--- src/rtl/if_pkg.sv ---
// Shared types and constants for the instruction-fetch prefetch stage.
package if_pkg;
  localparam int FETCH_W = 32;
  localparam logic [FETCH_W-1:0] NOP_INSTR = 32'h0000_0013;

  typedef struct packed {
    logic [FETCH_W-1:0] pc;
    logic [FETCH_W-1:0] instr;
  } fetch_entry_t;
endpackage

--- src/rtl/if_fetch_fifo.sv ---
// Prefetch queue: DEPTH-entry synchronous FIFO of {pc, instr} with flush.
module if_fetch_fifo
  import if_pkg::*;
#(
  parameter int DEPTH = 4,
  parameter int CNT_W = $clog2(DEPTH + 1)
) (
  input  logic             clk_in,
  input  logic             rst_in,
  input  logic             push,
  input  logic             pop,
  input  logic             flush,
  input  fetch_entry_t     push_data,
  output fetch_entry_t     head,
  output logic [CNT_W-1:0] count
);
  localparam int PTR_W = $clog2(DEPTH);

  fetch_entry_t     mem [DEPTH];
  logic [PTR_W-1:0] wr_ptr;
  logic [PTR_W-1:0] rd_ptr;
  logic             do_push;
  logic             do_pop;

  assign do_pop  = pop && (count != '0);
  // A push into a full queue is only legal when the head leaves in the same cycle.
  assign do_push = push && ((count != CNT_W'(DEPTH)) || do_pop);
  assign head    = mem[rd_ptr];

  always_ff @(posedge clk_in or negedge rst_in) begin
    if (!rst_in) begin
      wr_ptr <= '0;
      rd_ptr <= '0;
      count  <= '0;
    end else if (flush) begin
      wr_ptr <= '0;
      rd_ptr <= '0;
      count  <= '0;
    end else begin
      if (do_push) wr_ptr <= wr_ptr + PTR_W'(1);
      if (do_pop)  rd_ptr <= rd_ptr + PTR_W'(1);
      count <= count + CNT_W'(do_push) - CNT_W'(do_pop);
    end
  end

  // Storage is data only; validity is carried entirely by count.
  always_ff @(posedge clk_in) begin
    if (do_push && !flush) mem[wr_ptr] <= push_data;
  end
endmodule

--- src/rtl/if_prefetch.sv ---
// Fetch stage with a prefetch queue, credit-limited pipelined imem requests
// and redirect handling that discards responses still in flight.
module if_prefetch
  import if_pkg::*;
#(
  parameter int               WIDTH    = 32,
  parameter int               DEPTH    = 4,
  parameter logic [WIDTH-1:0] RESET_PC = 32'h0000_0000
) (
  input  logic             clk_in,
  input  logic             rst_in,
  input  logic             redirect_in,
  input  logic [WIDTH-1:0] redirect_pc_in,
  output logic             imem_req_out,
  output logic [WIDTH-1:0] imem_addr_out,
  input  logic             imem_gnt_in,
  input  logic             imem_rvalid_in,
  input  logic [WIDTH-1:0] imem_rdata_in,
  output logic             id_valid_out,
  input  logic             id_ready_in,
  output logic [WIDTH-1:0] id_pc_out,
  output logic [WIDTH-1:0] id_instr_out
);
  localparam int CNT_W = $clog2(DEPTH + 1);

  logic [WIDTH-1:0] fetch_pc;
  logic [WIDTH-1:0] resp_pc;
  logic [WIDTH-1:0] target_pc;
  logic [CNT_W-1:0] outst_cnt;
  logic [CNT_W-1:0] drop_cnt;
  logic [CNT_W-1:0] q_count;
  logic [CNT_W:0]   in_use;
  logic             grant;
  logic             resp;
  logic             push;
  logic             pop;
  fetch_entry_t     push_entry;
  fetch_entry_t     head;

  assign target_pc = {redirect_pc_in[WIDTH-1:2], 2'b00};

  // Credit counts only registered occupancy, so every granted request has a slot.
  assign in_use        = {1'b0, q_count} + {1'b0, outst_cnt};
  assign imem_req_out  = rst_in && !redirect_in && (in_use < (CNT_W + 1)'(DEPTH));
  assign imem_addr_out = fetch_pc;
  assign grant         = imem_req_out && imem_gnt_in;

  // An rvalid with nothing outstanding is a bus error and is ignored.
  assign resp = imem_rvalid_in && (outst_cnt != '0);
  assign push = resp && (drop_cnt == '0) && !redirect_in;
  assign pop  = id_valid_out && id_ready_in && !redirect_in;

  assign push_entry.pc    = FETCH_W'(resp_pc);
  assign push_entry.instr = FETCH_W'(imem_rdata_in);

  assign id_valid_out = (q_count != '0);
  assign id_pc_out    = id_valid_out ? WIDTH'(head.pc) : '0;
  assign id_instr_out = id_valid_out ? WIDTH'(head.instr) : WIDTH'(NOP_INSTR);

  if_fetch_fifo #(
    .DEPTH (DEPTH),
    .CNT_W (CNT_W)
  ) u_fifo (
    .clk_in    (clk_in),
    .rst_in    (rst_in),
    .push      (push),
    .pop       (pop),
    .flush     (redirect_in),
    .push_data (push_entry),
    .head      (head),
    .count     (q_count)
  );

  always_ff @(posedge clk_in or negedge rst_in) begin
    if (!rst_in) begin
      fetch_pc  <= RESET_PC;
      resp_pc   <= RESET_PC;
      outst_cnt <= '0;
      drop_cnt  <= '0;
    end else begin
      outst_cnt <= outst_cnt + CNT_W'(grant) - CNT_W'(resp);
      if (redirect_in) begin
        fetch_pc <= target_pc;
        resp_pc  <= target_pc;
        // Everything still in flight after this cycle belongs to the old path.
        drop_cnt <= outst_cnt - CNT_W'(resp);
      end else begin
        if (grant) fetch_pc <= fetch_pc + WIDTH'(4);
        if (push)  resp_pc  <= resp_pc + WIDTH'(4);
        if (resp && (drop_cnt != '0)) drop_cnt <= drop_cnt - CNT_W'(1);
      end
    end
  end

  a_no_orphan_rvalid: assert property (@(posedge clk_in) disable iff (!rst_in)
    !(imem_rvalid_in && (outst_cnt == '0)));
  a_credit_bound: assert property (@(posedge clk_in) disable iff (!rst_in)
    (drop_cnt <= outst_cnt) && (in_use <= (CNT_W + 1)'(DEPTH)));
endmodule

--- config.mk ---
export PLATFORM = ihp-sg13g2
export DESIGN_NAME = if_prefetch
export DESIGN_NICKNAME = d
export VERILOG_FILES = /design/src/rtl/if_pkg.sv /design/src/rtl/if_fetch_fifo.sv /design/src/rtl/if_prefetch.sv
export SDC_FILE = /design/constraint.sdc
export NUM_CORES = 1
export LEC_CHECK = 0
export ABC_AREA = 1
export BUFFER_PORTS_ARGS = -buffer_cell sg13g2_buf_4
export CORE_MARGIN = 20
export CORE_UTILIZATION = 40
export CTS_BUF_LIST = sg13g2_buf_4
export DETAILED_ROUTE_END_ITERATION = 6
export PLACE_DENSITY = 0.67
export SYNTH_ARGS = -nofsm -noshare
export SYNTH_HDL_FRONTEND = slang
export SYNTH_SLANG_ARGS = --single-unit
--- constraint.sdc ---
create_clock -name clk_in -period 4.3 [get_ports clk_in]
set_input_delay 0.645 -clock clk_in [delete_from_list [all_inputs] [get_ports clk_in]]
set_output_delay 0.645 -clock clk_in [all_outputs]
set_load 0.05 [all_outputs]
==> results.py, run 1 <==
metrics = {
    "routing": {
        "count_of_routing_violations_after_the_opening_detailed_route_iteration": 537,
        "route.detailed.drc": 0,
        "detail_route_metal3_wl_um": 26900,
        "dr_total_vias": 13300,
        "drt_first_pass_iters": 5,
        "post_drt_via_cell_ratio": 5.46,
        "wirelength_per_cell_um": 22.9,
        "wl_metal4_um": 493,
        "routed_wl_um": 55800,
        "metal2Wirelength_um": 28400,
        "postRouteAntennaNets": 0,
    },
    "cts": {
        "maximum_clock_path_buffer_count": 3,
        "ctsResizeCount": 0,
        "numCtsBuffers": 75,
        "cts_sinks": 321,
        "ctsHoldBuffers": 0,
        "number_of_levels_the_h_tree_was_split_into": 4,
        "cts.root.buffer_cell": "sg13g2_buf_4",
        "postCtsSetupBuffers": 0,
        "cts_tree": "built",
        "insertion_delay_ns": 0.45,
        "clk_pin_slew_ns": 0.04,
    },
    "sta": {
        "report.final.hold_viol_count": 0,
        "min_period_ns": 2.93,
        "achievable_freq_ghz": 0.341,
        "slew-limit-headroom_pct": 80.3,
        "setup-tns-final_ns": 0,
        "finalCritPeriodShare_pct": 68.1,
        "drv_fanout": 1,
        "fin_worst_hold_slack_ns": 0.289,
        "max_slew.worst_pin.slew_ns": 0.494,
        "setup-violations-final": 0,
        "skew_ns": 0.0151,
        "grt_setup_unrepaired": "no",
        "maxSlewViolCount": 0,
    },
    "final_layout": {
        "final_layout_size_suffix_gt1_share_pct": 11.8,
        "n_antenna_cell": 0,
        "areaGrowthSynthToFinish_pct": 20.7,
        "design_area_mm2": 0.0345,
        "num-nets-final": 2477,
    },
    "pwr": {
        "internal_power_mw": 6.33,
        "share_of_power_burned_in_registers_pct": 55.4,
        "leakage_nw": 2350,
        "combinationalPowerShare_pct": 27.9,
        "netSwitchingPower_mw": 2.56,
        "clk_pwr_share_pct": 16.6,
        "irDropWorstVdd_v": 0.00391,
        "switching_share_pct": 28.8,
        "power.density_cell_area_mw_per_mm2": 258,
    },
    "placed_design": {
        "placedInstanceArea_mm2": 0.0331,
        "io_buffer_count": 161,
        "gp_routability_congestion": 0.526,
        "place_hpwl_um": 43300,
    },
    "die": {
        "tap_cells": 0,
        "dieHeight_um": 307,
        "die-area_mm2": 0.0944,
        "floorplan.io_pins": 168,
        "row_count": 69,
        "die_x_um": 307,
        "floorplan.core_area_mm2": 0.0696,
        "initial_cell_density_of_the_core_pct": 41.0,
    },
    "yosys": {
        "avgSynthCellArea_um2": 15.3,
        "ys_seq_elements": 321,
        "synth.area.mux_share_pct": 0,
        "area_of_the_mapped_netlist_mm2": 0.0286,
        "synthSimpleGateAreaFrac_pct": 18.3,
        "synth_seq_area_share_pct": 55.0,
        "synth_compound_gate_area_share_pct": 18.6,
        "ys.warnings.count": 1,
        "syn_inst": 1863,
        "synth_cell_type_count": 30,
        "post_synth_xor_area_fraction_pct": 1.17,
        "combinational_family_with_the_most_area_after_synthesis": "compound AO/OA/AOI/OAI gates",
    },
    "setup_path": {
        "critPathKind": "reg2out",
        "worstPathArrival_ns": 2.28,
        "cp-end-kind": "primary output",
        "chain_of_cells_forming_the_critical_path": "inv_1, buf_1, buf_1, buf_1, buf_1, buf_1, nand3_1, a21oi_1, buf_4",
        "critPathTopFamily": "buffers and inverters",
        "critical_path_required_time_ns": 3.65,
        "worstSetupStartpointType": "register",
        "cp_slowest_stage_delay_ns": 0.25,
        "worst-path-buf-inv": 7,
        "slowest_stage": "sg13g2_dfrbpq_1",
        "critical_path_peak_fanout": 8,
        "worst_path_most_repeated_cell": "sg13g2_buf_1",
    },
    "global_routing": {
        "first_global_vias": 13800,
        "grt_first_pass_wirelength_um": 88100,
        "largest_net_degree_at_the_start_of_global_routing": 17,
        "total_congestion_overflow_after_global_routing": 0,
        "grt_antenna_before_repair": 0,
        "grt_usage_pct": 7.71,
    },
    "status": {
        "outcome": "finished with violations",
        "failed_checks": "max-fanout violations",
    },
    "worst_hold_path": {
        "min_path_type": "reg2reg",
    },
    "run": {
        "max_cap_violations": 0,
    },
}
final timing paths:
| kind | start | endpoint | slack, ns | depth (start not counted) |
|---|---|---|---|---|
| min | u_fifo.mem[0][61]$_DFFE_PP_ | u_fifo.mem[0][61]$_DFFE_PP_ | 0.29 | 2 |
| max reg2reg | resp_pc[2]$_DFFE_PN0P_ | resp_pc[31]$_DFFE_PN0P_ | 1.53 | 16 |
| max | u_fifo.rd_ptr[1]$_DFFE_PN0P_ | id_instr_out[5] | 1.37 | 9 |
| max in group asynchronous | rst_in | imem_addr_out[25]$_DFFE_PN0P_ | 2.75 | 6 |
| min in group asynchronous | rst_in | resp_pc[6]$_DFFE_PN0P_ | 0.41 | 1 |
| min reg2reg | u_fifo.mem[0][61]$_DFFE_PP_ | u_fifo.mem[0][61]$_DFFE_PP_ | 0.29 | 2 |
placed cells by master, fill, tap and decap left out:
master           synthesis  routed
sg13g2_xnor2_1          18      18
sg13g2_o21ai_1         350     350
sg13g2_nand3b_1          2       2
sg13g2_a22oi_1          48      48
sg13g2_nor3_2           10      10
sg13g2_xor2_1            5       5
sg13g2_tielo             1       4
sg13g2_nand2_2          10      10
sg13g2_buf_4             1     243
sg13g2_nand3_1         104     104
sg13g2_nor2b_1           2       2
sg13g2_and2_1            1       1
sg13g2_nor2_1           27      27
sg13g2_nand2b_1        125     125
sg13g2_tiehi             1     248
sg13g2_nand2_1         330     330
sg13g2_inv_4             0       3
sg13g2_nor3_1           10      10
sg13g2_dfrbpq_1        321     321
sg13g2_a21oi_1         164     164
sg13g2_nand2b_2          1       1
sg13g2_nor2b_2           1       1
sg13g2_nand4_1           6       6
sg13g2_buf_1           131     189
sg13g2_or2_2             1       1
sg13g2_inv_1           174     189
sg13g2_a21o_1            7       7
sg13g2_inv_2             3      13
sg13g2_a221oi_1          2       2
sg13g2_nor2_2            5       5
cells in the mapped netlist (all sizes together):
cell type,number,area [µm²]
buf,134,983
a22oi,48,521
inv,177,969
nand2b,126,1150
a21oi,164,1490
nand4,6,65.3
nand3,104,943
nor2,32,250
dfrbpq,321,15700
nor3,20,254
o21ai,350,3180
tiehi,1,7.26
xnor2,18,261
nor2b,3,30.8
tielo,1,7.26
a21o,7,88.9
xor2,5,72.6
and2,1,9.07
a221oi,2,29.0
or2,1,10.9
nand3b,2,25.4
nand2,340,2500
worst min-delay path, delay by kind of cell, from the launching register on:
kind	cells	cell delay [ns]
simple gates	1	0.04
compound gates	1	0.04
flops	1	0.18
per-stage QoR:
stage          total power, mW  worst slack [ns]  cells  util, %
6_report                  8.89              1.37   2439     49.5
3_3_place_gp              7.44              1.36   2330     47.6
3_5_place_dp              7.48              1.29   2330     47.6
2_1_floorplan             6.56              1.75   2113        -
5_1_grt                   9.34              1.08   2439     49.5
4_1_cts                   8.96              1.29   2439     49.5
kinds of logic after synthesis:
group | Yosys count
other | 2
AOI/OAI and AO/OA | 571
buffers and inverters | 311
DFF | 321
and+or+nand+nor | 635
xor gates and xnor gates | 23
sequential cells by signal, indices dropped and copies added (netlist names):
register / cells
u_fifo.mem: 248
outst_cnt: 3
u_fifo.count: 3
u_fifo.wr_ptr: 2
resp_pc: 30
imem_addr_out: 30
u_fifo.rd_ptr: 2
drop_cnt: 3
power by group through the flow:
stage / sequential [mW] / clock (mW) / combinational (mW)
global route: 4.97 / 1.64 / 2.74
detailed placement: 4.98 / 0 / 2.50
global placement: 4.97 / 0 / 2.47
floorplan: 4.99 / 0 / 1.57
CTS: 4.93 / 1.51 / 2.52
finish: 4.93 / 1.48 / 2.48
layer usage:
layer / share of wire, % / vias up / track usage (%)
Metal1: - / 7298 / -
Metal2: 51 / 5905 / 17.7
Metal3: 48 / 105 / 13.5
Metal4: 0.88 / 0 / 0.0227
Metal5: 0 / - / 0
final cells by class:
| cell class | instances | area (µm²) |
|---|---|---|
| timing repair buffer | 351 | 3720 |
| sequential | 321 | 15700 |
| fill | 4092 | 35100 |
| inverter | 177 | 969 |
| clock inverter | 28 | 187 |
| multi-input combinational | 1229 | 10900 |
| tie | 252 | 1830 |
| clock buffer | 81 | 1180 |
Power figures use the tool's default switching activity.
==> inputs of run 2 (changes only) <==
clock period = 3.1 ns   (was 4.3 ns; I/O delays follow)
==> run 2 against run 1 <==
The run still ends with max-fanout violations unresolved. Sequential cell count unchanged. Sequential power increased by 39%. Wire length increased by 1.9%. Register-to-register slack got worse by 1.2 ns. Worst hold slack got worse by 0.072 ns. Core utilization increased by 0.070 points. Die area unchanged. Power increased by 39%. Clock skew increased by 0.0068 ns. Critical endpoint is now imem_addr_out[30]$_DFFE_PN0P_. Largest power group unchanged.
==> results.py, run 2 (synthesis gave the netlist of run 1 again) <==
metrics = {
    "die": {
        "row_count": 69,
        "die_x_um": 307,
        "dieHeight_um": 307,
        "initial_cell_density_of_the_core_pct": 41.0,
        "floorplan.io_pins": 168,
        "floorplan.core_area_mm2": 0.0696,
        "die-area_mm2": 0.0944,
        "tap_cells": 0,
    },
    "cts": {
        "clk_pin_slew_ns": 0.05,
        "ctsResizeCount": 0,
        "cts_tree": "built",
        "cts_sinks": 321,
        "numCtsBuffers": 77,
        "cts.root.buffer_cell": "sg13g2_buf_4",
        "postCtsSetupBuffers": 0,
        "ctsHoldBuffers": 0,
        "number_of_levels_the_h_tree_was_split_into": 4,
        "insertion_delay_ns": 0.44,
        "maximum_clock_path_buffer_count": 3,
    },
    "global_routing": {
        "largest_net_degree_at_the_start_of_global_routing": 17,
        "grt_first_pass_wirelength_um": 89300,
        "grt_antenna_before_repair": 0,
        "first_global_vias": 13900,
        "total_congestion_overflow_after_global_routing": 0,
        "grt_usage_pct": 7.81,
    },
    "sta": {
        "grt_setup_unrepaired": "no",
        "drv_fanout": 1,
        "report.final.hold_viol_count": 0,
        "max_slew.worst_pin.slew_ns": 0.589,
        "achievable_freq_ghz": 0.359,
        "setup-tns-final_ns": 0,
        "slew-limit-headroom_pct": 76.5,
        "setup-violations-final": 0,
        "maxSlewViolCount": 0,
        "min_period_ns": 2.79,
        "finalCritPeriodShare_pct": 89.8,
        "skew_ns": 0.0219,
    },
    "worst_hold_path": {
        "min_path_type": "in2reg",
        "min_delay_path_depth": 3,
    },
    "pwr": {
        "leakage_nw": 2340,
        "power.density_cell_area_mw_per_mm2": 357,
        "irDropWorstVdd_v": 0.00860,
    },
    "routing": {
        "count_of_routing_violations_after_the_opening_detailed_route_iteration": 571,
        "drt_first_pass_iters": 5,
        "route.detailed.drc": 0,
        "dr_total_vias": 13500,
        "routed_wl_um": 56900,
        "detail_route_metal3_wl_um": 27400,
        "post_drt_via_cell_ratio": 5.51,
        "wirelength_per_cell_um": 23.2,
        "metal2Wirelength_um": 28500,
        "postRouteAntennaNets": 0,
        "wl_metal4_um": 917,
    },
    "placed_design": {
        "io_buffer_count": 161,
        "place_hpwl_um": 43500,
        "placedInstanceArea_mm2": 0.0332,
        "gp_routability_congestion": 0.529,
    },
    "status": {
        "failed_checks": "max-fanout violations",
        "outcome": "finished with violations",
    },
    "final_layout": {
        "utilization_pct": 49.6,
        "largest_register": "u_fifo.mem",
        "n_antenna_cell": 0,
        "layout_common_cells": "sg13g2_o21ai_1 (350), sg13g2_nand2_1 (330), sg13g2_dfrbpq_1 (321), sg13g2_tiehi (248), sg13g2_buf_4 (245)",
        "largest_register_ffs": 248,
        "most_common_library_cell_in_the_layout_ignoring_fill_and_taps": "sg13g2_o21ai_1",
        "areaGrowthSynthToFinish_pct": 20.9,
        "final_layout_size_suffix_gt1_share_pct": 11.5,
        "design_area_mm2": 0.0345,
        "num-nets-final": 2484,
    },
    "setup_path": {
        "worstPathArrival_ns": 3.09,
        "cp-end-kind": "register",
        "r2r.worst_path.cells": 22,
        "worstSetupStartpointType": "register",
        "critPathKind": "reg2reg",
        "critical_path_required_time_ns": 3.41,
        "critical_path_peak_fanout": 5,
    },
    "run": {
        "max_cap_violations": 0,
    },
}
[run 2: cell count changes in the layout (fill, tap and decap cells not counted)]
cell,before,now
sg13g2_inv_2,13,6
sg13g2_buf_4,243,245
sg13g2_inv_4,3,2
sg13g2_buf_1,189,192
sg13g2_inv_1,189,200
[run 2: stage by stage]
stage | setup slack, ns | hold slack, ns | cells | power (mW)
6_report | 0.315 | 0.217 | 2447 | 12.3
5_1_grt | 0.0442 | 0.149 | 2447 | 13.0
4_1_cts | 0.336 | 0.177 | 2447 | 12.4
3_5_place_dp | 0.351 | 0.279 | 2335 | 10.4
3_3_place_gp | 0.466 | 0.276 | 2334 | 10.3
2_1_floorplan | 0.554 | 0.266 | 2113 | 9.10
[run 2: cell type report]
| type | count | area [µm²] |
|---|---|---|
| tie cells | 252 | 1830 |
| repair buffers | 356 | 3770 |
| clock inverters | 31 | 185 |
| fillers | 4103 | 35100 |
| multi-input cells | 1229 | 10900 |
| clock buffers | 81 | 1180 |
| inverters | 177 | 969 |
| flip-flops and latches | 321 | 15700 |
[run 2: report_power, final]
part	internal (mW)	switching, mW	total (mW)
Combinational	1.21	2.25	3.46
Sequential	6.57	0.269	6.84
Clock	0.993	1.04	2.03
[run 2: worst paths after layout]
check	start	end	slack [ns]
min in group asynchronous	rst_in	imem_addr_out[2]$_DFFE_PN0P_	0.26
hold / removal	redirect_pc_in[11]	resp_pc[11]$_DFFE_PN0P_	0.22
setup reg to reg	imem_addr_out[2]$_DFFE_PN0P_	imem_addr_out[30]$_DFFE_PN0P_	0.31
setup / recovery	imem_addr_out[2]$_DFFE_PN0P_	imem_addr_out[30]$_DFFE_PN0P_	0.31
hold reg to reg	u_fifo.mem[0][8]$_DFFE_PP_	u_fifo.mem[0][8]$_DFFE_PP_	0.29
max in group asynchronous	rst_in	resp_pc[28]$_DFFE_PN0P_	2.00
[run 2: per-layer routing]
metal	track usage, %	part of all wire, %
Metal2	17.6	50
Metal3	13.9	48
Metal4	0.00453	1.6
Metal5	0	0
[run 2: worst max-delay path, cell delays in order (launching register included)]
cell	delay (ns)
sg13g2_dfrbpq_1	0.25
sg13g2_nand2_2	0.08
sg13g2_nor2b_2	0.09
sg13g2_nand2_2	0.07
sg13g2_nor2_2	0.08
sg13g2_nand2_2	0.09
sg13g2_nor2_2	0.09
sg13g2_nand2_2	0.08
sg13g2_nor3_2	0.13
sg13g2_nand2_2	0.09
sg13g2_nor2_2	0.08
sg13g2_nand2_2	0.08
sg13g2_nor3_2	0.14
sg13g2_nand4_1	0.24
sg13g2_nor3_2	0.19
sg13g2_nand4_1	0.30
sg13g2_nor2_2	0.12
sg13g2_nand2_2	0.08
sg13g2_nor2_2	0.08
sg13g2_nand3_1	0.13
sg13g2_nand2b_2	0.05
sg13g2_nand3_1	0.08
sg13g2_nand2_1	0.04
